This run uses the ASAP7 PDK with modified .lib files. The gates' delay, capacitance and power values were changed, so the results differ from those of the original ASAP7. The other PDK files (.lef, .gds, wire RC) are unchanged.

--- config.mk ---
export PLATFORM = asap7
export DESIGN_NAME = serial_frame_rx
export DESIGN_NICKNAME = d
export VERILOG_FILES = /design/src/rtl/serial_frame_rx.sv
export SDC_FILE = /design/constraint.sdc
export NUM_CORES = 1
export LEC_CHECK = 0
export BUFFER_PORTS_ARGS = -buffer_cell BUFx4_ASAP7_75t_R
export CAP_MARGIN = 5
export CORE_UTILIZATION = 60
export CORNER = TC
export DETAILED_ROUTE_END_ITERATION = 12
export PLACE_DENSITY = 0.86
export SYNTH_ARGS = -nofsm -noshare
export SYNTH_HDL_FRONTEND = slang
export SYNTH_SLANG_ARGS = --single-unit
export TC_NLDM_LIB_FILES = /design/modified/asap7sc7p5t_AO_RVT_TT_nldm_211120.lib /design/modified/asap7sc7p5t_INVBUF_RVT_TT_nldm_220122.lib /design/modified/asap7sc7p5t_OA_RVT_TT_nldm_211120.lib /design/modified/asap7sc7p5t_SIMPLE_RVT_TT_nldm_211120.lib /design/modified/asap7sc7p5t_SEQ_RVT_TT_nldm_220123.lib
--- constraint.sdc ---
# times in ps, capacitances in fF
create_clock -name clk -period 930 [get_ports clk]
set_input_delay 46.5 -clock clk [delete_from_list [all_inputs] [get_ports clk]]
set_output_delay 46.5 -clock clk [all_outputs]
set_load 5 [all_outputs]
--- src/rtl/serial_frame_rx.sv ---
// serial_frame_rx: parses 5-byte header/selector/data/checksum frames into a locked selector/data word
module serial_frame_rx #(
   parameter logic [7:0]  HEADER         = 8'hA5,
   parameter logic [15:0] TIMEOUT_CYCLES = 16'd5000,
   parameter int          LOCK_WIDTH     = 2
) (
   input  logic        clk,
   input  logic        reset,
   input  logic [7:0]  rx_data,
   input  logic        rx_valid,
   output logic [7:0]  selector,
   output logic [15:0] data_word,
   output logic        data_lock,
   output logic        frame_err,
   output logic [7:0]  err_count
);
   typedef enum logic [2:0] {IDLE, SEL, DHI, DLO, CHK} state_t;
   localparam logic [15:0] T_LAST = TIMEOUT_CYCLES - 16'd1;
   state_t      state;
   logic [7:0]  shadow_sel, shadow_hi, shadow_lo, sum;
   logic [15:0] tcnt;
   logic [2:0]  lcnt;
   logic        expire, accept, bad;
   assign sum    = shadow_sel + shadow_hi + shadow_lo;
   assign expire = state != IDLE && !rx_valid && tcnt == T_LAST;
   assign accept = state == CHK && rx_valid && rx_data == sum;
   assign bad    = expire || (state == CHK && rx_valid && rx_data != sum);
   always_ff @(posedge clk) begin
      if (!reset) begin
         state      <= IDLE;
         shadow_sel <= '0;
         shadow_hi  <= '0;
         shadow_lo  <= '0;
         tcnt       <= '0;
         lcnt       <= '0;
         selector   <= '0;
         data_word  <= '0;
         data_lock  <= 1'b0;
         frame_err  <= 1'b0;
         err_count  <= '0;
      end else begin
         frame_err <= bad;
         if (bad) err_count <= err_count + 8'(err_count != 8'hFF);
         tcnt <= (state == IDLE || rx_valid || expire) ? '0 : tcnt + 16'd1;
         // lcnt holds the remaining high cycles after the first one
         if (accept) begin
            selector  <= shadow_sel;
            data_word <= {shadow_hi, shadow_lo};
            data_lock <= 1'b1;
            lcnt      <= 3'(LOCK_WIDTH - 1);
         end else if (lcnt != 3'd0) lcnt <= lcnt - 3'd1;
         else data_lock <= 1'b0;
         if (expire) state <= IDLE;
         else if (rx_valid)
            case (state)
               IDLE:    state <= rx_data == HEADER ? SEL : IDLE;
               SEL:     begin shadow_sel <= rx_data; state <= DHI; end
               DHI:     begin shadow_hi <= rx_data; state <= DLO; end
               DLO:     begin shadow_lo <= rx_data; state <= CHK; end
               default: state <= IDLE;
            endcase
      end
   end
endmodule

--- asap7_excerpts/config.mk ---
# From asap7/config.mk (excerpt)
# A value set with ?= is a default, which the design's own settings replace.
export DONT_USE_CELLS          = *x1p*_ASAP7* *xp*_ASAP7*
export DONT_USE_CELLS          += SDF* ICG*
export IO_PLACER_H             ?= M4
export IO_PLACER_V             ?= M5
export PLACE_DENSITY ?= 0.60
export MIN_ROUTING_LAYER       ?= M2
export MIN_CLK_ROUTING_LAYER   ?= M4
export MAX_ROUTING_LAYER       ?= M7
--- asap7_excerpts/tech.lef ---
# From asap7/lef/asap7_tech_1x_201209.lef (excerpt)
LAYER M2
  TYPE ROUTING ;
  DIRECTION HORIZONTAL ;
  WIDTH 0.018 ;
  PITCH 0.045 0.036 ;
END M2
LAYER M3
  TYPE ROUTING ;
  DIRECTION VERTICAL ;
  PITCH 0.036 ;
  WIDTH 0.018 ;
END M3
LAYER M4
  TYPE ROUTING ;
  DIRECTION HORIZONTAL ;
  PITCH 0.048 ;
  WIDTH 0.024 ;
END M4
LAYER M5
  TYPE ROUTING ;
  DIRECTION VERTICAL ;
  PITCH 0.048 ;
  WIDTH 0.024 ;
END M5
LAYER M6
  TYPE ROUTING ;
  DIRECTION HORIZONTAL ;
  PITCH 0.064 ;
  WIDTH 0.032 ;
END M6
LAYER M7
  TYPE ROUTING ;
  DIRECTION VERTICAL ;
  PITCH 0.064 ;
  WIDTH 0.032 ;
  TYPE ROUTING ;
  DIRECTION VERTICAL ;
END M7
# From asap7/lef/asap7sc7p5t_28_R_1x_220121a.lef (excerpt)
SITE asap7sc7p5t
  CLASS CORE ;
  SIZE 0.054 BY 0.270 ;
END asap7sc7p5t
--- asap7_excerpts/setRC.tcl ---
# From asap7/setRC.tcl (excerpt)
# kohm/um and fF/um, for estimates until the routed wires are extracted.
set_layer_rc -layer M2 -resistance 4.62311E-02 -capacitance 1.84542E-01
set_layer_rc -layer M3 -resistance 3.63251E-02 -capacitance 1.53955E-01
set_layer_rc -layer M4 -resistance 2.03083E-02 -capacitance 1.89434E-01
set_layer_rc -layer M5 -resistance 1.93005E-02 -capacitance 1.71593E-01
set_layer_rc -layer M6 -resistance 1.18619E-02 -capacitance 1.76146E-01
set_layer_rc -layer M7 -resistance 1.25311E-02 -capacitance 1.47030E-01
set_wire_rc -signal -resistance 3.23151E-02 -capacitance 1.73323E-01
set_wire_rc -clock -resistance 5.13971E-02 -capacitance 1.44549E-01
--- asap7_excerpts/modified/cells.lib ---
/* Modified .lib (not the original ASAP7 values) */
/* Excerpt of the modified library that the flow read. Cells: for some kinds of gate, the type with
   the most instances after synthesis of the first run. Some cells of the worst setup path after
   synthesis of the first run are included. Delay tables are given for some arcs of that path, cut
   to the rows and columns near its slews and loads. Where several tables fit an arc's edges, the
   slowest sets its delay; tables that set no delay on this path are left out. Further tables are
   examples, with their first few index points only. Units and nominal conditions, the same in each
   file, are given once. Other cells, attributes and tables are omitted. */
/* /design/modified/asap7sc7p5t_AO_RVT_TT_nldm_211120.lib (modified) */
library (asap7sc7p5t_AO_RVT_TT_nldm_211120) {
  delay_model : table_lookup;
  capacitive_load_unit (1,ff);
  leakage_power_unit : "1pW";
  time_unit : "1ps";
  voltage_unit : "1V";
  input_threshold_pct_fall : 50;
  input_threshold_pct_rise : 50;
  nom_voltage : 0.7;
  output_threshold_pct_fall : 50;
  output_threshold_pct_rise : 50;
  slew_lower_threshold_pct_fall : 10;
  slew_lower_threshold_pct_rise : 10;
  slew_upper_threshold_pct_fall : 90;
  slew_upper_threshold_pct_rise : 90;
  lu_table_template (delay_template_7x7_x1) {
    variable_1 : input_net_transition;
    variable_2 : total_output_net_capacitance;
  }
  cell (AO21x1_ASAP7_75t_R) {
    area : 0.08748;
    leakage_power () {
      value : 81.2931;
    }
    pin (Y) {
      direction : output;
      function : "(A1 * A2) + (B)";
      timing () {
        related_pin : "A1";
        timing_sense : positive_unate;
        timing_type : combinational;
        cell_rise (delay_template_7x7_x1) {
          index_1 ("5, 10, 20");
          index_2 ("0.72, 1.44");
          values ( \
            "23.055, 27.5802", \
            "24.587, 29.1099", \
            "27.401, 31.9287" \
          );
        }
      }
    }
    pin (A1) {
      direction : input;
      capacitance : 0.417019;
    }
    pin (A2) {
      direction : input;
      capacitance : 0.427515;
    }
    pin (B) {
      direction : input;
      capacitance : 0.428053;
    }
  }
}
/* /design/modified/asap7sc7p5t_INVBUF_RVT_TT_nldm_220122.lib (modified) */
library (asap7sc7p5t_INVBUF_RVT_TT_nldm_211120) {
  lu_table_template (delay_template_7x7_x1) {
    variable_1 : input_net_transition;
    variable_2 : total_output_net_capacitance;
  }
  cell (BUFx2_ASAP7_75t_R) {
    area : 0.0729;
    leakage_power () {
      value : 84.5841;
    }
    pin (Y) {
      direction : output;
      function : "A";
    }
    pin (A) {
      direction : input;
      capacitance : 0.566336;
    }
  }
  cell (BUFx6f_ASAP7_75t_R) {
    area : 0.1458;
    pin (Y) {
      direction : output;
      function : "A";
      timing () {
        related_pin : "A";
        timing_sense : positive_unate;
        timing_type : combinational;
        cell_rise (delay_template_7x7_x1) {
          index_1 ("10, 20, 40");
          index_2 ("2.88, 5.76, 11.52");
          values ( \
            "20.1965, 23.1688, 28.4068", \
            "24.2624, 27.2226, 32.4389", \
            "30.3937, 33.4446, 38.7182" \
          );
        }
      }
    }
    pin (A) {
      direction : input;
      capacitance : 1.27504;
    }
  }
  cell (INVx1_ASAP7_75t_R) {
    area : 0.04374;
    leakage_power () {
      value : 24.0446;
    }
    pin (Y) {
      direction : output;
      function : "!A";
      timing () {
        related_pin : "A";
        timing_sense : negative_unate;
        timing_type : combinational;
        cell_rise (delay_template_7x7_x1) {
          index_1 ("40, 80, 160");
          index_2 ("1.44, 2.88");
          values ( \
            "32.4968, 44.3307", \
            "44.1536, 60.8229", \
            "60.1384, 83.3058" \
          );
        }
      }
    }
    pin (A) {
      direction : input;
      capacitance : 0.638526;
    }
  }
}
/* /design/modified/asap7sc7p5t_OA_RVT_TT_nldm_211120.lib (modified) */
library (asap7sc7p5t_OA_RVT_TT_nldm_211120) {
  lu_table_template (delay_template_7x7_x1) {
    variable_1 : input_net_transition;
    variable_2 : total_output_net_capacitance;
  }
  power_lut_template (power_template_7x7_x1) {
    variable_1 : input_transition_time;
    variable_2 : total_output_net_capacitance;
  }
  cell (OA211x2_ASAP7_75t_R) {
    area : 0.11664;
    leakage_power () {
      value : 137.848;
    }
    pin (Y) {
      direction : output;
      function : "(A1 * B * C) + (A2 * B * C)";
      timing () {
        related_pin : "A2";
        timing_sense : positive_unate;
        timing_type : combinational;
        cell_rise (delay_template_7x7_x1) {
          index_1 ("20, 40");
          index_2 ("1.44, 2.88");
          values ( \
            "36.5885, 41.6746", \
            "43.442, 48.4599" \
          );
        }
      }
      internal_power () {
        related_pin : "C";
        when : "(!A1 * A2 * B)";
        rise_power (power_template_7x7_x1) {
          index_1 ("5, 10");
          index_2 ("1.44, 2.88, 5.76");
          values ( \
            "0.156908, 0.162062, 0.168647", \
            "0.155264, 0.160534, 0.167572" \
          );
        }
      }
    }
    pin (A1) {
      direction : input;
      capacitance : 0.449045;
    }
    pin (A2) {
      direction : input;
      capacitance : 0.475555;
    }
    pin (B) {
      direction : input;
      capacitance : 0.362307;
    }
    pin (C) {
      direction : input;
      capacitance : 0.372098;
    }
  }
}
/* /design/modified/asap7sc7p5t_SIMPLE_RVT_TT_nldm_211120.lib (modified) */
library (asap7sc7p5t_SIMPLE_RVT_TT_nldm_211120) {
  lu_table_template (delay_template_7x7_x1) {
    variable_1 : input_net_transition;
    variable_2 : total_output_net_capacitance;
  }
  power_lut_template (power_template_7x7_x1) {
    variable_1 : input_transition_time;
    variable_2 : total_output_net_capacitance;
  }
  cell (AND3x1_ASAP7_75t_R) {
    area : 0.08748;
    leakage_power () {
      value : 65.494;
    }
    pin (Y) {
      direction : output;
      function : "(A * B * C)";
    }
    pin (A) {
      direction : input;
      capacitance : 0.507189;
    }
    pin (B) {
      direction : input;
      capacitance : 0.475593;
    }
    pin (C) {
      direction : input;
      capacitance : 0.474969;
    }
  }
  cell (AND4x2_ASAP7_75t_R) {
    area : 0.11664;
    pin (Y) {
      direction : output;
      function : "(A * B * C * D)";
      timing () {
        related_pin : "B";
        timing_sense : positive_unate;
        timing_type : combinational;
        cell_rise (delay_template_7x7_x1) {
          index_1 ("5, 10, 20, 40, 80");
          index_2 ("1.44, 2.88, 5.76");
          values ( \
            "42.4828, 48.3574, 57.8908", \
            "43.8417, 49.7014, 59.2481", \
            "46.5748, 52.4525, 61.9683", \
            "52.4992, 58.3618, 67.7963", \
            "61.8434, 67.8323, 77.56" \
          );
        }
      }
    }
    pin (A) {
      direction : input;
      capacitance : 0.510928;
    }
    pin (B) {
      direction : input;
      capacitance : 0.473993;
    }
    pin (C) {
      direction : input;
      capacitance : 0.471867;
    }
    pin (D) {
      direction : input;
      capacitance : 0.486602;
    }
  }
  cell (FAx1_ASAP7_75t_R) {
    area : 0.20412;
    leakage_power () {
      value : 86.9975;
    }
    pin (CON) {
      direction : output;
      function : "(!A * !B) + (!A * !CI) + (!B * !CI)";
    }
    pin (SN) {
      direction : output;
      function : "(A * B * !CI) + (A * !B * CI) + (!A * B * CI) + (!A * !B * !CI)";
      timing () {
        related_pin : "B";
        timing_sense : non_unate;
        timing_type : combinational;
        cell_fall (delay_template_7x7_x1) {
          index_1 ("40, 80");
          index_2 ("2.88, 5.76");
          values ( \
            "98.6545, 158.616", \
            "113.827, 173.579" \
          );
        }
      }
    }
    pin (A) {
      direction : input;
      capacitance : 1.37022;
    }
    pin (B) {
      direction : input;
      capacitance : 1.49753;
    }
    pin (CI) {
      direction : input;
      capacitance : 1.12084;
    }
  }
  cell (NAND2x1_ASAP7_75t_R) {
    area : 0.08748;
    leakage_power () {
      value : 72.076;
    }
    pin (Y) {
      direction : output;
      function : "(!A) + (!B)";
      timing () {
        related_pin : "A";
        timing_sense : negative_unate;
        timing_type : combinational;
        cell_rise (delay_template_7x7_x1) {
          index_1 ("5, 10, 20");
          index_2 ("0.72, 1.44");
          values ( \
            "15.1506, 19.4783", \
            "17.655, 22.1248", \
            "22.996, 27.3816" \
          );
        }
      }
      internal_power () {
        related_pin : "B";
        rise_power (power_template_7x7_x1) {
          index_1 ("5, 10, 20");
          index_2 ("0.72, 1.44, 2.88");
          values ( \
            "0.197773, 0.20564, 0.212012", \
            "0.189992, 0.196156, 0.203286", \
            "0.182295, 0.186985, 0.19409" \
          );
        }
      }
    }
    pin (A) {
      direction : input;
      capacitance : 0.772343;
    }
    pin (B) {
      direction : input;
      capacitance : 0.772458;
    }
  }
  cell (NOR2x1_ASAP7_75t_R) {
    area : 0.08748;
    leakage_power () {
      value : 40.2108;
    }
    pin (Y) {
      direction : output;
      function : "(!A * !B)";
      timing () {
        related_pin : "A";
        timing_sense : negative_unate;
        timing_type : combinational;
        cell_rise (delay_template_7x7_x1) {
          index_1 ("5, 10");
          index_2 ("0.72, 1.44");
          values ( \
            "14.6239, 19.0447", \
            "16.9931, 21.4488" \
          );
        }
      }
    }
    pin (A) {
      direction : input;
      capacitance : 0.921251;
    }
    pin (B) {
      direction : input;
      capacitance : 0.935806;
    }
  }
  cell (OR3x1_ASAP7_75t_R) {
    area : 0.08748;
    leakage_power () {
      value : 75.0777;
    }
    pin (Y) {
      direction : output;
      function : "(A) + (B) + (C)";
      timing () {
        related_pin : "A";
        timing_sense : positive_unate;
        timing_type : combinational;
        cell_rise (delay_template_7x7_x1) {
          index_1 ("5, 10");
          index_2 ("0.72, 1.44");
          values ( \
            "12.6395, 15.5467", \
            "14.2314, 17.1332" \
          );
        }
      }
    }
    pin (A) {
      direction : input;
      capacitance : 0.526443;
    }
    pin (B) {
      direction : input;
      capacitance : 0.492225;
    }
    pin (C) {
      direction : input;
      capacitance : 0.49248;
    }
  }
  cell (XNOR2x2_ASAP7_75t_R) {
    area : 0.16038;
    leakage_power () {
      value : 120.634;
    }
    pin (Y) {
      direction : output;
      function : "(A * B) + (!A * !B)";
      timing () {
        related_pin : "B";
        timing_sense : negative_unate;
        timing_type : combinational;
        when : "!A";
        cell_fall (delay_template_7x7_x1) {
          index_1 ("40, 80");
          index_2 ("1.44, 2.88, 5.76");
          values ( \
            "58.6049, 63.6645, 71.9126", \
            "66.4296, 71.4527, 79.6755" \
          );
        }
      }
    }
    pin (A) {
      direction : input;
      capacitance : 0.81703;
    }
    pin (B) {
      direction : input;
      capacitance : 0.789892;
    }
  }
}
/* /design/modified/asap7sc7p5t_SEQ_RVT_TT_nldm_220123.lib (modified) */
library (asap7sc7p5t_SEQ_RVT_TT_nldm_220123) {
  lu_table_template (delay_template_7x7) {
    variable_1 : input_net_transition;
    variable_2 : total_output_net_capacitance;
  }
  power_lut_template (passive_power_template_7x1) {
    variable_1 : input_transition_time;
  }
  cell (DFFHQNx1_ASAP7_75t_R) {
    area : 0.2916;
    leakage_power () {
      value : 176.897;
    }
    pin (QN) {
      direction : output;
      function : "IQN";
      timing () {
        related_pin : "CLK";
        timing_sense : non_unate;
        timing_type : rising_edge;
        cell_fall (delay_template_7x7) {
          index_1 ("5, 10");
          index_2 ("1.44, 2.88, 5.76");
          values ( \
            "87.5883, 101.975, 123.472", \
            "90.594, 104.982, 126.48" \
          );
        }
      }
    }
    pin (CLK) {
      direction : input;
      capacitance : 0.50322;
      internal_power () {
        when : "(!D * !QN)";
        fall_power (passive_power_template_7x1) {
          index_1 ("5, 10, 20");
          values ( \
            "0.642697, 0.638854, 0.632247" \
          );
        }
      }
    }
    pin (D) {
      direction : input;
      capacitance : 0.592351;
    }
    ff (IQN,IQNN) {
      clocked_on : "CLK";
      next_state : "!D";
    }
  }
}
# results with the modified .lib
**Cells and area after synthesis of the first run, for the excerpt's cell types**

Instances and area:

| library cell | count | total area (µm²) |
|---|---|---|
| DFFHQNx1 | 80 | 23.328 |
| INVx1 | 74 | 3.237 |
| NAND2x1 | 66 | 5.774 |
| OA211x2 | 53 | 6.182 |
| BUFx2 | 42 | 3.062 |
| AND3x1 | 22 | 1.925 |
| OR3x1 | 16 | 1.400 |
| XNOR2x2 | 12 | 1.925 |
| BUFx6f | 9 | 1.312 |
| AO21x1 | 9 | 0.787 |
| NOR2x1 | 9 | 0.787 |
| FAx1 | 8 | 1.633 |
| AND4x2 | 2 | 0.233 |
| other types (30) | 98 | 11.795 |
| all cells | 500 | 63.379 |

**Worst setup path after synthesis of the first run, arc by arc**

Ideal clock, no wire load.

- Kind: reg-to-reg
- Clock arrival at the launching flip-flop: 0.0 ps

Arcs:

| library cell | arc | edges | input transition (ps) | fanout | load capacitance (fF) | cell delay (ps) |
|---|---|---|---|---|---|---|
| DFFHQNx1 | CLK to QN | rise to fall | 0.0 | 3 | 2.13 | 91.4 |
| INVx1 | A to Y | fall to rise | 51.4 | 1 | 1.50 | 36.3 |
| FAx1 | B to SN | rise to fall | 41.7 | 5 | 4.13 | 125.2 |
| FAx1 | B to CON | fall to rise | 96.5 | 2 | 1.43 | 58.0 |
| XNOR2x2 | B to Y | rise to fall | 70.0 | 1 | 0.82 | 62.3 |
| XNOR2x2 | A to Y | fall to rise | 16.4 | 1 | 0.47 | 41.3 |
| AND4x2 | B to Y | rise to rise | 11.8 | 2 | 1.13 | 43.1 |
| AND4x1 | D to Y | rise to rise | 19.1 | 2 | 0.89 | 40.8 |
| AND4x2 | B to Y | rise to rise | 20.1 | 1 | 1.27 | 45.9 |
| BUFx6f | A to Y | rise to rise | 20.2 | 7 | 8.92 | 30.1 |
| BUFx2 | A to Y | rise to rise | 21.5 | 10 | 4.75 | 36.7 |
| OA211x2 | A2 to Y | rise to rise | 30.4 | 1 | 0.67 | 37.5 |
| BUFx3 | A to Y | rise to rise | 15.6 | 1 | 0.59 | 21.6 |

- Arrival: 670.3 ps
- Required time: 901.1 ps
- Setup slack: 230.8 ps

# results with the modified .lib
==> results of run 1 <==
==> flip-flops by register name (all words and copies together), names as in the netlist <==
name and count:
shadow_lo 8, shadow_hi 8, tcnt 16, frame_err 1, err_count 8, shadow_sel 8
lcnt 3, data_word 16, state 3, data_lock 1, selector 8
==> report_power, final <==
group | total (mW) | leakage, nW | switching [mW] | internal [mW]
Clock | 0.0735 | 1.71 | 0.0397 | 0.0339
Combinational | 0.00581 | 33.0 | 0.00305 | 0.00272
Sequential | 0.113 | 13.5 | 0.0000320 | 0.113
Total | 0.192 | 48.2 | 0.0428 | 0.150
==> Yosys cell counts (2+ instances only) <==
cell type	n	area share (%)
OR4x1	5	0.81
INVx2	2	0.18
AO21x1	9	1.2
AND5x1	3	0.55
INVx1	74	5.1
OAI21x1	2	0.37
XOR2x2	5	1.3
BUFx6f	9	2.1
FAx1	8	2.6
AND2x2	10	1.4
AND3x1	22	3.0
OA21x2	9	1.4
MAJx2	2	0.41
BUFx2	42	4.8
AO31x2	2	0.74
XNOR2x2	12	3.0
OA211x2	53	9.8
OR2x2	10	1.4
AOI21x1	5	0.92
XNOR2x1	5	1.4
BUFx3	16	2.2
AND4x2	2	0.37
NAND2x1	66	9.1
DFFHQNx1	80	37
OR3x1	16	2.2
AND4x1	5	0.81
NOR2x1	9	1.2
BUFx12f	2	0.83
==> worst max-delay path by stage <==
stage | end | start | cells after the start | slack, ps
after floorplan | data_word[10]$_SDFFE_PN0P_ | shadow_hi[2]$_SDFFE_PN0P_ | 12 | 231
after global placement | data_word[7]$_SDFFE_PN0P_ | shadow_hi[2]$_SDFFE_PN0P_ | 10 | 176
after detailed placement | data_word[12]$_SDFFE_PN0P_ | shadow_sel[2]$_SDFFE_PN0P_ | 10 | 160
after CTS | data_word[12]$_SDFFE_PN0P_ | shadow_sel[2]$_SDFFE_PN0P_ | 10 | 153
after global routing | data_word[2]$_SDFFE_PN0P_ | shadow_hi[2]$_SDFFE_PN0P_ | 10 | 123
final | data_word[2]$_SDFFE_PN0P_ | shadow_hi[2]$_SDFFE_PN0P_ | 10 | 147
==> cell type report <==
type	instances	area share, %
multi-input combinational	275	45.4
sequential	80	34.9
timing repair buffer	57	8.28
inverter	76	5.01
tap	74	3.22
clock buffer	13	2.77
clock inverter	3	0.436
==> repair_timing <==
item                                   4_1_cts  5_1_grt
setup buffers                                0        0
hold buffers                                 9        1
endpoints found under the hold margin       25        1
==> cell usage in the layout, fill, tap and decap left out, types with 2 or more instances in the layout <==
cell type and instances:
DFFHQNx1 80, INVx1 74, NAND2x1 66, OA211x2 53
BUFx4 44, AND3x1 22, BUFx2 19, OR3x1 16
XNOR2x2 12, OR2x2 10, AND2x2 10, NOR2x1 9
AO21x1 9, OA21x2 9, FAx1 8, AND4x1 5
XOR2x2 5, XNOR2x1 5, AOI21x1 5, OR4x1 5
AND5x1 3, INVx2 2, OAI21x1 2, AO31x2 2
MAJx2 2, AND4x2 2, BUFx24 2, BUFx3 2
==> stage by stage <==
step / utilization, % / hold WS (ps) / std cells / worst slack (ps) / cell area [um2]
6_report: 65.6 / 11.6 / 578 / 147 / 66.9
5_1_grt: 65.6 / 1.59 / 578 / 123 / 66.9
4_1_cts: 65.6 / 7.68 / 577 / 153 / 66.8
3_5_place_dp: 62.8 / 99.7 / 552 / 160 / 64.0
3_3_place_gp: 62.8 / 98.1 / 552 / 176 / 64.0
2_1_floorplan: - / 62.8 / 500 / 231 / 63.4
==> kinds of logic after synthesis <==
| logic type | after synthesis |
|---|---|
| AOI/OAI and AO/OA | 92 |
| DFF | 80 |
| and+or+nand+nor | 150 |
| adders and majority gates | 10 |
| xor gates and xnor gates | 23 |
| buffers and inverters | 145 |
==> per-layer routing <==
metal  wire, um  track usage, %  vias to the layer above  part of all wire (%)
M7            0               0                        -                     0
M6            0               0                        0                     0
M5           27            2.17                        0                   2.6
M4           99            2.84                       34                   9.7
M3          502            16.5                      243                    49
M2          396            20.5                     2135                    39
M1            -               -                     1575                     -
==> tightest hold or removal path: stages <==
cell and delay, ps:
BUFx2 18, BUFx4 34, OA211x2 40
==> results_dict.tcl, run 1 <==
set metrics [dict create \
    nets 518 \
    fin_setup_tns_ps 0 \
    multi_input_area_um2 30.4 \
    vias_per_cell 6.90 \
    worstHoldPathCells 3 \
    clk_latency_ps 89 \
    via_count 3987 \
    worstHoldStart "rx_data[2]" \
    cts_buffers 9 \
    fmax_ghz 1.28 \
    period_needed_ps 783 \
    coreArea_um2 102 \
    crit_family "adder cells" \
    clk_path_buf_depth 2 \
    timing.rr.end "data_word[2]$_SDFFE_PN0P_" \
    ys_seq_elements 80 \
    critPathRequiredTime_ps 998 \
    synth_xor_area_share_pct 5.96 \
    fp-row-count 37 \
    synth-seq-area-share_pct 36.8 \
    avgSynthCellArea_um2 0.127 \
    syn_nets 519 \
    regToRegStartpoint "shadow_hi[2]$_SDFFE_PN0P_" \
    cts_htree_levels 3 \
    grt_max_degree 61 \
    peakVddDrop_uv 1620 \
    die_w_um 12.3 \
    rrSetupSlack_ps 147 \
    drt_pass1_iterations 3 \
    grt_usage_pct 8.58 \
    cts_tree "built" \
    synthFlopType "DFFHQNx1" \
    fp.dieArea_um2 151 \
    cpPeakStageDelay_ps 139 \
    gp_congestion 0.630 \
    endpoint_kind "flop" \
    rsz0062_at_grt "false" \
    grt_pass1_vias 3660 \
    cp_slowest_cell "FAx1" \
    max_cap_violations 0 \
    dp_hpwl_um 764 \
    synth_comb_area_leader "simple AND/OR/NAND/NOR gates" \
    synthCells 500 \
    ys_types 43 \
    drcViolationCount 0 \
    grt_overflow_total 0 \
    power_mw 0.192 \
    antenna_left 0 \
    drive_gt1_share_pct 36.9 \
    yosys.area_share.simple_pct 21.3 \
    ioPinCount 45 \
    worstHoldEndpoint "shadow_lo[2]$_SDFFE_PN0P_" \
    wl_um 1030 \
    diodes 0 \
    area_growth_pct 5.59 \
    skew_ps 9.89 \
    powerDensity_nw_per_um2 2870 \
    grt_pass1_wl_um 1690 \
    initialDrtViolationCount 112 \
    portBuffers 44 \
    syn_area_um2 63.4 \
    synthAdderAreaFrac_pct 2.99 \
    reg2reg_depth 10 \
    final.fill_count 515 \
    cts_resized 0 \
    path_buf_inv 2 \
    path_max_fanout 34 \
    die_y_um 12.3 \
    crit_type "flop to flop" \
    drv_slew 0 \
    finalSetupViolCount 0 \
    seqCellArea_um2 23.3 \
    path_clk_slew_ps 58 \
    start_util_pct 62.2 \
    p_leak_nw 48.2 \
    crit_arrival_ps 851 \
    hold_viol_final 0 \
    root_buffer "BUFx2" \
    timing.max_slew.rel_slack_pct 44.2 \
    crit_path_cell_trace "INVx1, FAx1, FAx1, XNOR2x2, XNOR2x2, AND4x2, AND4x1, AND4x2, BUFx6f, OA211x2" \
    clock-sinks 80 \
    start_kind "flop" \
    ys.warnings.count 1 \
    hp-class "primary input to flop" \
    synth-async-reset-ratio_pct 0 \
    tightest_slew_ps 178 \
    synth_compound_area_share_pct 17.7 \
    wl_per_cell_um 1.77 \
    period_share_pct 84.2 \
    outcome "finished clean" \
]
(Power assumes the default switching activity.)
==> inputs of run 2 (changes only) <==
- CORE_UTILIZATION: 60 -> 54
- PLACE_DENSITY: 0.86 -> 0.82
- clock period: 930 -> 684 ps (I/O delays scaled with it)
# results with the modified .lib
==> run 2 against run 1 <==
Effect of this change:
- critical path type unchanged
- clock power increased by 62%
- cell area increased by 2.5%
- die area increased by 9.3%
- global-route usage decreased by 0.79 points
- first-iteration DRC count decreased by 26%
==> results_dict.tcl, run 2 (same netlist as run 1, synthesis figures left out) <==
set metrics [dict create \
    outcome "finished clean" \
    grt_pass1_vias 3756 \
    finish.utilization_pct 60.3 \
    crit_path_cell_trace "INVx1, FAx1, INVx1, NAND2x1, FAx1, XNOR2x2, XNOR2x2, AND4x2, AND4x1, AND4x2, BUFx6f, NAND2x1, OA211x2" \
    rsz0062_at_grt "false" \
    rrSetupSlack_ps 22 \
    fp-row-count 39 \
    cts_tree "built" \
    fmax_ghz 1.51 \
    clk_path_buf_depth 2 \
    critPathRequiredTime_ps 762 \
    portBuffers 44 \
    place_area_um2 64.5 \
    cpPeakStageDelay_ps 115 \
    regToRegStartpoint "shadow_hi[0]$_SDFFE_PN0P_" \
    finalNonFillerCells 592 \
    max_cap_violations 0 \
    drv_slew 0 \
    layout_commonest_cell "DFFHQNx1" \
    crit_start "shadow_hi[0]$_SDFFE_PN0P_" \
    final.fill_count 567 \
    crit_arrival_ps 740 \
    peakVddDrop_uv 1990 \
    root_buffer "BUFx4" \
    wl_um 1010 \
    powerDensity_nw_per_um2 4080 \
    grt_usage_pct 7.78 \
    die_w_um 12.8 \
    area_growth_pct 8.28 \
    drcViolationCount 0 \
    dp_hpwl_um 743 \
    period_share_pct 96.9 \
    grt_pass1_wl_um 1690 \
    fp.dieArea_um2 165 \
    power_mw 0.280 \
    via_count 3968 \
    coreArea_um2 114 \
    gp_congestion 0.608 \
    drt_pass1_iterations 4 \
    initialDrtViolationCount 83 \
    drive_gt1_share_pct 38.1 \
    timing.rr.end "data_word[13]$_SDFFE_PN0P_" \
    dp_cells 559 \
    vias_per_cell 6.70 \
    hp-class "primary input to flop" \
    grt_overflow_total 0 \
    crit_type "flop to flop" \
    cts_buffers 9 \
    ioPinCount 45 \
    path_max_fanout 28 \
    cts_htree_levels 3 \
    fin_setup_tns_ps 0 \
    endpoint_kind "flop" \
    p_leak_nw 50.4 \
    reg2reg_depth 13 \
    final_area_um2 68.6 \
    top_regs "data_word: 16 flops, tcnt: 16 flops" \
    skew_ps 5.52 \
    tightest_slew_ps 139 \
    start_util_pct 55.7 \
    worstSetupEndpoint "data_word[13]$_SDFFE_PN0P_" \
    clk_latency_ps 82 \
    timing.max_slew.rel_slack_pct 56.7 \
    nets 528 \
    finalSetupViolCount 0 \
    final_cell_mix "80 x DFFHQNx1, 74 x INVx1, 66 x NAND2x1, 53 x OA211x2, 53 x BUFx4" \
    grt_max_degree 61 \
    start_kind "flop" \
    diodes 0 \
    path_clk_slew_ps 32 \
    hold_viol_final 0 \
    period_needed_ps 662 \
    die_y_um 12.8 \
    clock-sinks 80 \
    antenna_left 0 \
    cp_slowest_cell "DFFHQNx1" \
    wl_per_cell_um 1.71 \
]
[run 2: power by group]
group,internal [mW],switching [mW],total (mW)
Combinational,0.00366,0.00414,0.00784
Clock,0.0681,0.0505,0.119
Sequential,0.154,0.0000425,0.154
Total,0.225,0.0547,0.280
[run 2: layer usage]
metal  up-vias  share of wire (%)  track usage, %  wire (um)
M2        2134                 38            17.4        387
M1        1593                  -               -          -
M3         206                 51            15.9        514
M7           -                  0               0          0
M5           0                2.6            2.06         26
M6           0                  0               0          0
M4          35                8.3            2.67         84
[run 2: worst min path at each step]
| stage | startpoint | endpoint | slack, ps | cells after the start |
|---|---|---|---|---|
| 2_1_floorplan | reset | err_count[7]$_SDFFE_PN0P_ | 50 | 2 |
| 3_3_place_gp | rx_data[6] | shadow_lo[6]$_SDFFE_PN0P_ | 89 | 2 |
| 3_5_place_dp | rx_data[6] | shadow_sel[6]$_SDFFE_PN0P_ | 89 | 2 |
| 4_1_cts | rx_data[4] | shadow_lo[4]$_SDFFE_PN0P_ | 13 | 3 |
| 5_1_grt | rx_data[4] | shadow_hi[4]$_SDFFE_PN0P_ | 10 | 3 |
| 6_report | rx_data[5] | shadow_sel[5]$_SDFFE_PN0P_ | 15 | 3 |
[run 2: area by class of cell]
cell class	instances	area (um2)	share of cell area, %
Multi-Input combinational cell	275	30.4	44.3
Sequential cell	80	23.3	34.0
Timing Repair Buffer	67	6.49	9.45
Inverter	76	3.35	4.89
Clock buffer	16	2.78	4.06
Tap cell	78	2.27	3.31
[run 2: timing repair]
item / in CTS / in global routing
gates resized for setup: 0 / 0
hold buffers: 9 / 0
endpoints found under the setup margin: 0 / 28
setup buffers: 0 / 8
hold endpoints to repair: 25 / 0
[run 2: worst max-delay path: cells and delay by family, from the launching register on]
kind	cells	cell delay (ps)
buf+inv	3	120
simple gates	5	186
compound gates	1	49
xor+xnor	2	103
flops	1	115
fa+ha+maj	2	78
[run 2: per-stage QoR]
stage / hold slack (ps) / worst slack [ps]
6_report: 15.2 / 21.5
2_1_floorplan: 50.5 / 0.647
5_1_grt: 9.87 / 3.14
4_1_cts: 13.1 / 3.88
3_3_place_gp: 88.5 / 12.2
3_5_place_dp: 88.9 / 11.9
==> inputs of run 3 (changes only) <==
- BUFFER_PORTS_ARGS: -buffer_cell BUFx4_ASAP7_75t_R -> not set
- CORE_UTILIZATION: 54 -> 57
- DONT_BUFFER_PORTS: not set -> 1
# results with the modified .lib
==> run 3 against run 2 <==
Effect of this change:
- worst setup slack got worse by 11 ps
- cell area fell by 3.9%
- critical path depth fell by 2
- clock power fell by 14%
- die area fell by 4.5%
- sequential share of layout area rose by 1.4 points
- combinational power rose by 1%
- worst hold slack got worse by 8.6 ps
- highest routed layer is now M6
- largest cell class unchanged
- critical path type unchanged
- wire length rose by 7.4%
- largest power group unchanged
- clock skew rose by 5.4 ps
- global-route usage rose by 0.29 points
- maximum frequency fell by 1.6%
==> results_dict.tcl, run 3 (same netlist as run 1, synthesis figures left out) <==
set metrics [dict create \
    initialDrtViolationCount 68 \
    crit_arrival_ps 740 \
    power_mw 0.264 \
    cts_htree_levels 3 \
    cts_buffers 9 \
    combPwrFrac_pct 3.0 \
    drt_pass1_iterations 4 \
    seq_power_share_pct 58.2 \
    cp_slowest_cell "DFFHQNx1" \
    start_util_pct 59.0 \
    fp.dieArea_um2 157 \
    finish.utilization_pct 61.4 \
    switching_share_pct 22.9 \
    path_max_fanout 24 \
    area_growth_pct 4.07 \
    final_cell_mix "80 x DFFHQNx1, 74 x INVx1, 66 x NAND2x1, 53 x OA211x2, 49 x BUFx2" \
    wl_per_cell_um 1.88 \
    diodes 0 \
    endpoint_kind "flop" \
    die_w_um 12.5 \
    max_cap_violations 0 \
    rrSetupSlack_ps 11 \
    outcome "finished clean" \
    grt_max_degree 61 \
    path_buf_inv 2 \
    drcViolationCount 0 \
    skew_ps 10.9 \
    regToRegStartpoint "shadow_hi[4]$_SDFFE_PN0P_" \
    grt_overflow_total 0 \
    portBuffers 0 \
    p_clk_share_pct 38.7 \
    layout_commonest_cell "DFFHQNx1" \
    die_y_um 12.5 \
    coreArea_um2 107 \
    hold_slack_ps 6.58 \
    fin_setup_tns_ps 0 \
    cts_tree "built" \
    vias_per_cell 7.03 \
    path_clk_slew_ps 61 \
    finalNonFillerCells 577 \
    dp_hpwl_um 721 \
    crit_type "flop to flop" \
    fp-row-count 38 \
    p_leak_nw 45.8 \
    via_count 4057 \
    dp_cells 514 \
    timing.max_slew.rel_slack_pct 38.5 \
    critPathRequiredTime_ps 751 \
    clk_path_buf_depth 2 \
    powerDensity_nw_per_um2 4000 \
    crit_start "shadow_hi[4]$_SDFFE_PN0P_" \
    top_regs "data_word: 16 flops, tcnt: 16 flops" \
    grt_pass1_wl_um 1690 \
    tightest_slew_ps 197 \
    drive_gt1_share_pct 36.5 \
    root_buffer "BUFx2" \
    grt_usage_pct 8.08 \
    cpPeakStageDelay_ps 130 \
    crit_path_cell_trace "INVx1, FAx1, AND2x2, AO221x1, OA33x2, AO22x2, AND4x1, AND4x2, BUFx4f, NAND2x1, OA211x2" \
    period_share_pct 98.4 \
    p_int_mw 0.203 \
    gp_congestion 0.586 \
    switchingPower_mw 0.0604 \
    hold_viol_final 0 \
    nets 515 \
    start_kind "flop" \
    drv_slew 0 \
    clk_latency_ps 91 \
    grt_pass1_vias 3657 \
    ioPinCount 45 \
    fmax_ghz 1.49 \
    antenna_left 0 \
    hp-class "primary input to flop" \
    clock-sinks 80 \
    finalSetupViolCount 0 \
    wl_um 1090 \
    worstHoldStart "rx_valid" \
    peakVddDrop_uv 2630 \
    crit_family "compound AO/OA/AOI/OAI gates" \
    period_needed_ps 673 \
]
## run 3: power groups by stage
stage	clock network [mW]	registers (mW)	logic (mW)
floorplan	0	0.161	0.00447
global placement	0	0.161	0.00341
detailed placement	0	0.161	0.00345
CTS	0.103	0.154	0.00764
global route	0.107	0.154	0.00828
finish	0.102	0.154	0.00793
## run 3: stage by stage
| step | worst slack [ps] | cell area, um2 |
|---|---|---|
| detailed placement | -3.32 | 60.0 |
| global route | -8.79 | 66.0 |
| finish | 11.0 | 66.0 |
| CTS | 3.64 | 65.4 |
| global placement | 9.80 | 60.0 |
| floorplan | 0.647 | 63.4 |
## run 3: cell type report
type / instances / area, um2
clock inverters: 4 / 0.642
multi-input cells: 275 / 30.4
well taps: 76 / 2.22
clock buffers: 12 / 1.74
fillers: 504 / 41.5
flip-flops and latches: 80 / 23.3
repair buffers: 54 / 4.29
inverters: 76 / 3.35
## run 3: timing repair
| action | in CTS | in global routing |
|---|---|---|
| setup buffers | 3 | 4 |
| endpoints found under the setup margin | 12 | 18 |
| hold buffers | 37 | 3 |
| hold endpoints to repair | 80 | 3 |
| pin swaps | 3 | 1 |
| resized for setup | 0 | 1 |
## run 3: worst reg2reg max path, stage delays in order (launching register included)
cell	delay (ps)
DFFHQNx1	130
INVx1	37
FAx1	126
AND2x2	59
AO221x1	47
OA33x2	49
AO22x2	39
AND4x1	22
AND4x2	29
BUFx4f	40
NAND2x1	33
OA211x2	39
## run 3: routing by layer
| layer | vias up | part of all wire [%] | routed length, um | GRT usage, % |
|---|---|---|---|---|
| M4 | 49 | 8.8 | 96 | 2.68 |
| M5 | 3 | 3.4 | 37 | 2.84 |
| M2 | 2180 | 37 | 397 | 17.8 |
| M7 | - | 0 | 0 | 0 |
| M6 | 0 | 0.18 | 2 | 0 |
| M3 | 258 | 51 | 553 | 16.2 |
| M1 | 1567 | - | - | - |
## run 3: final timing paths
path                                                   end  depth (start not counted)
worst min-delay path                  frame_err$_SDFF_PN0_                          3
worst max-delay path            data_word[12]$_SDFFE_PN0P_                         11
worst min register to register   err_count[7]$_SDFFE_PN0P_                          1
worst max register to register  data_word[12]$_SDFFE_PN0P_                         11
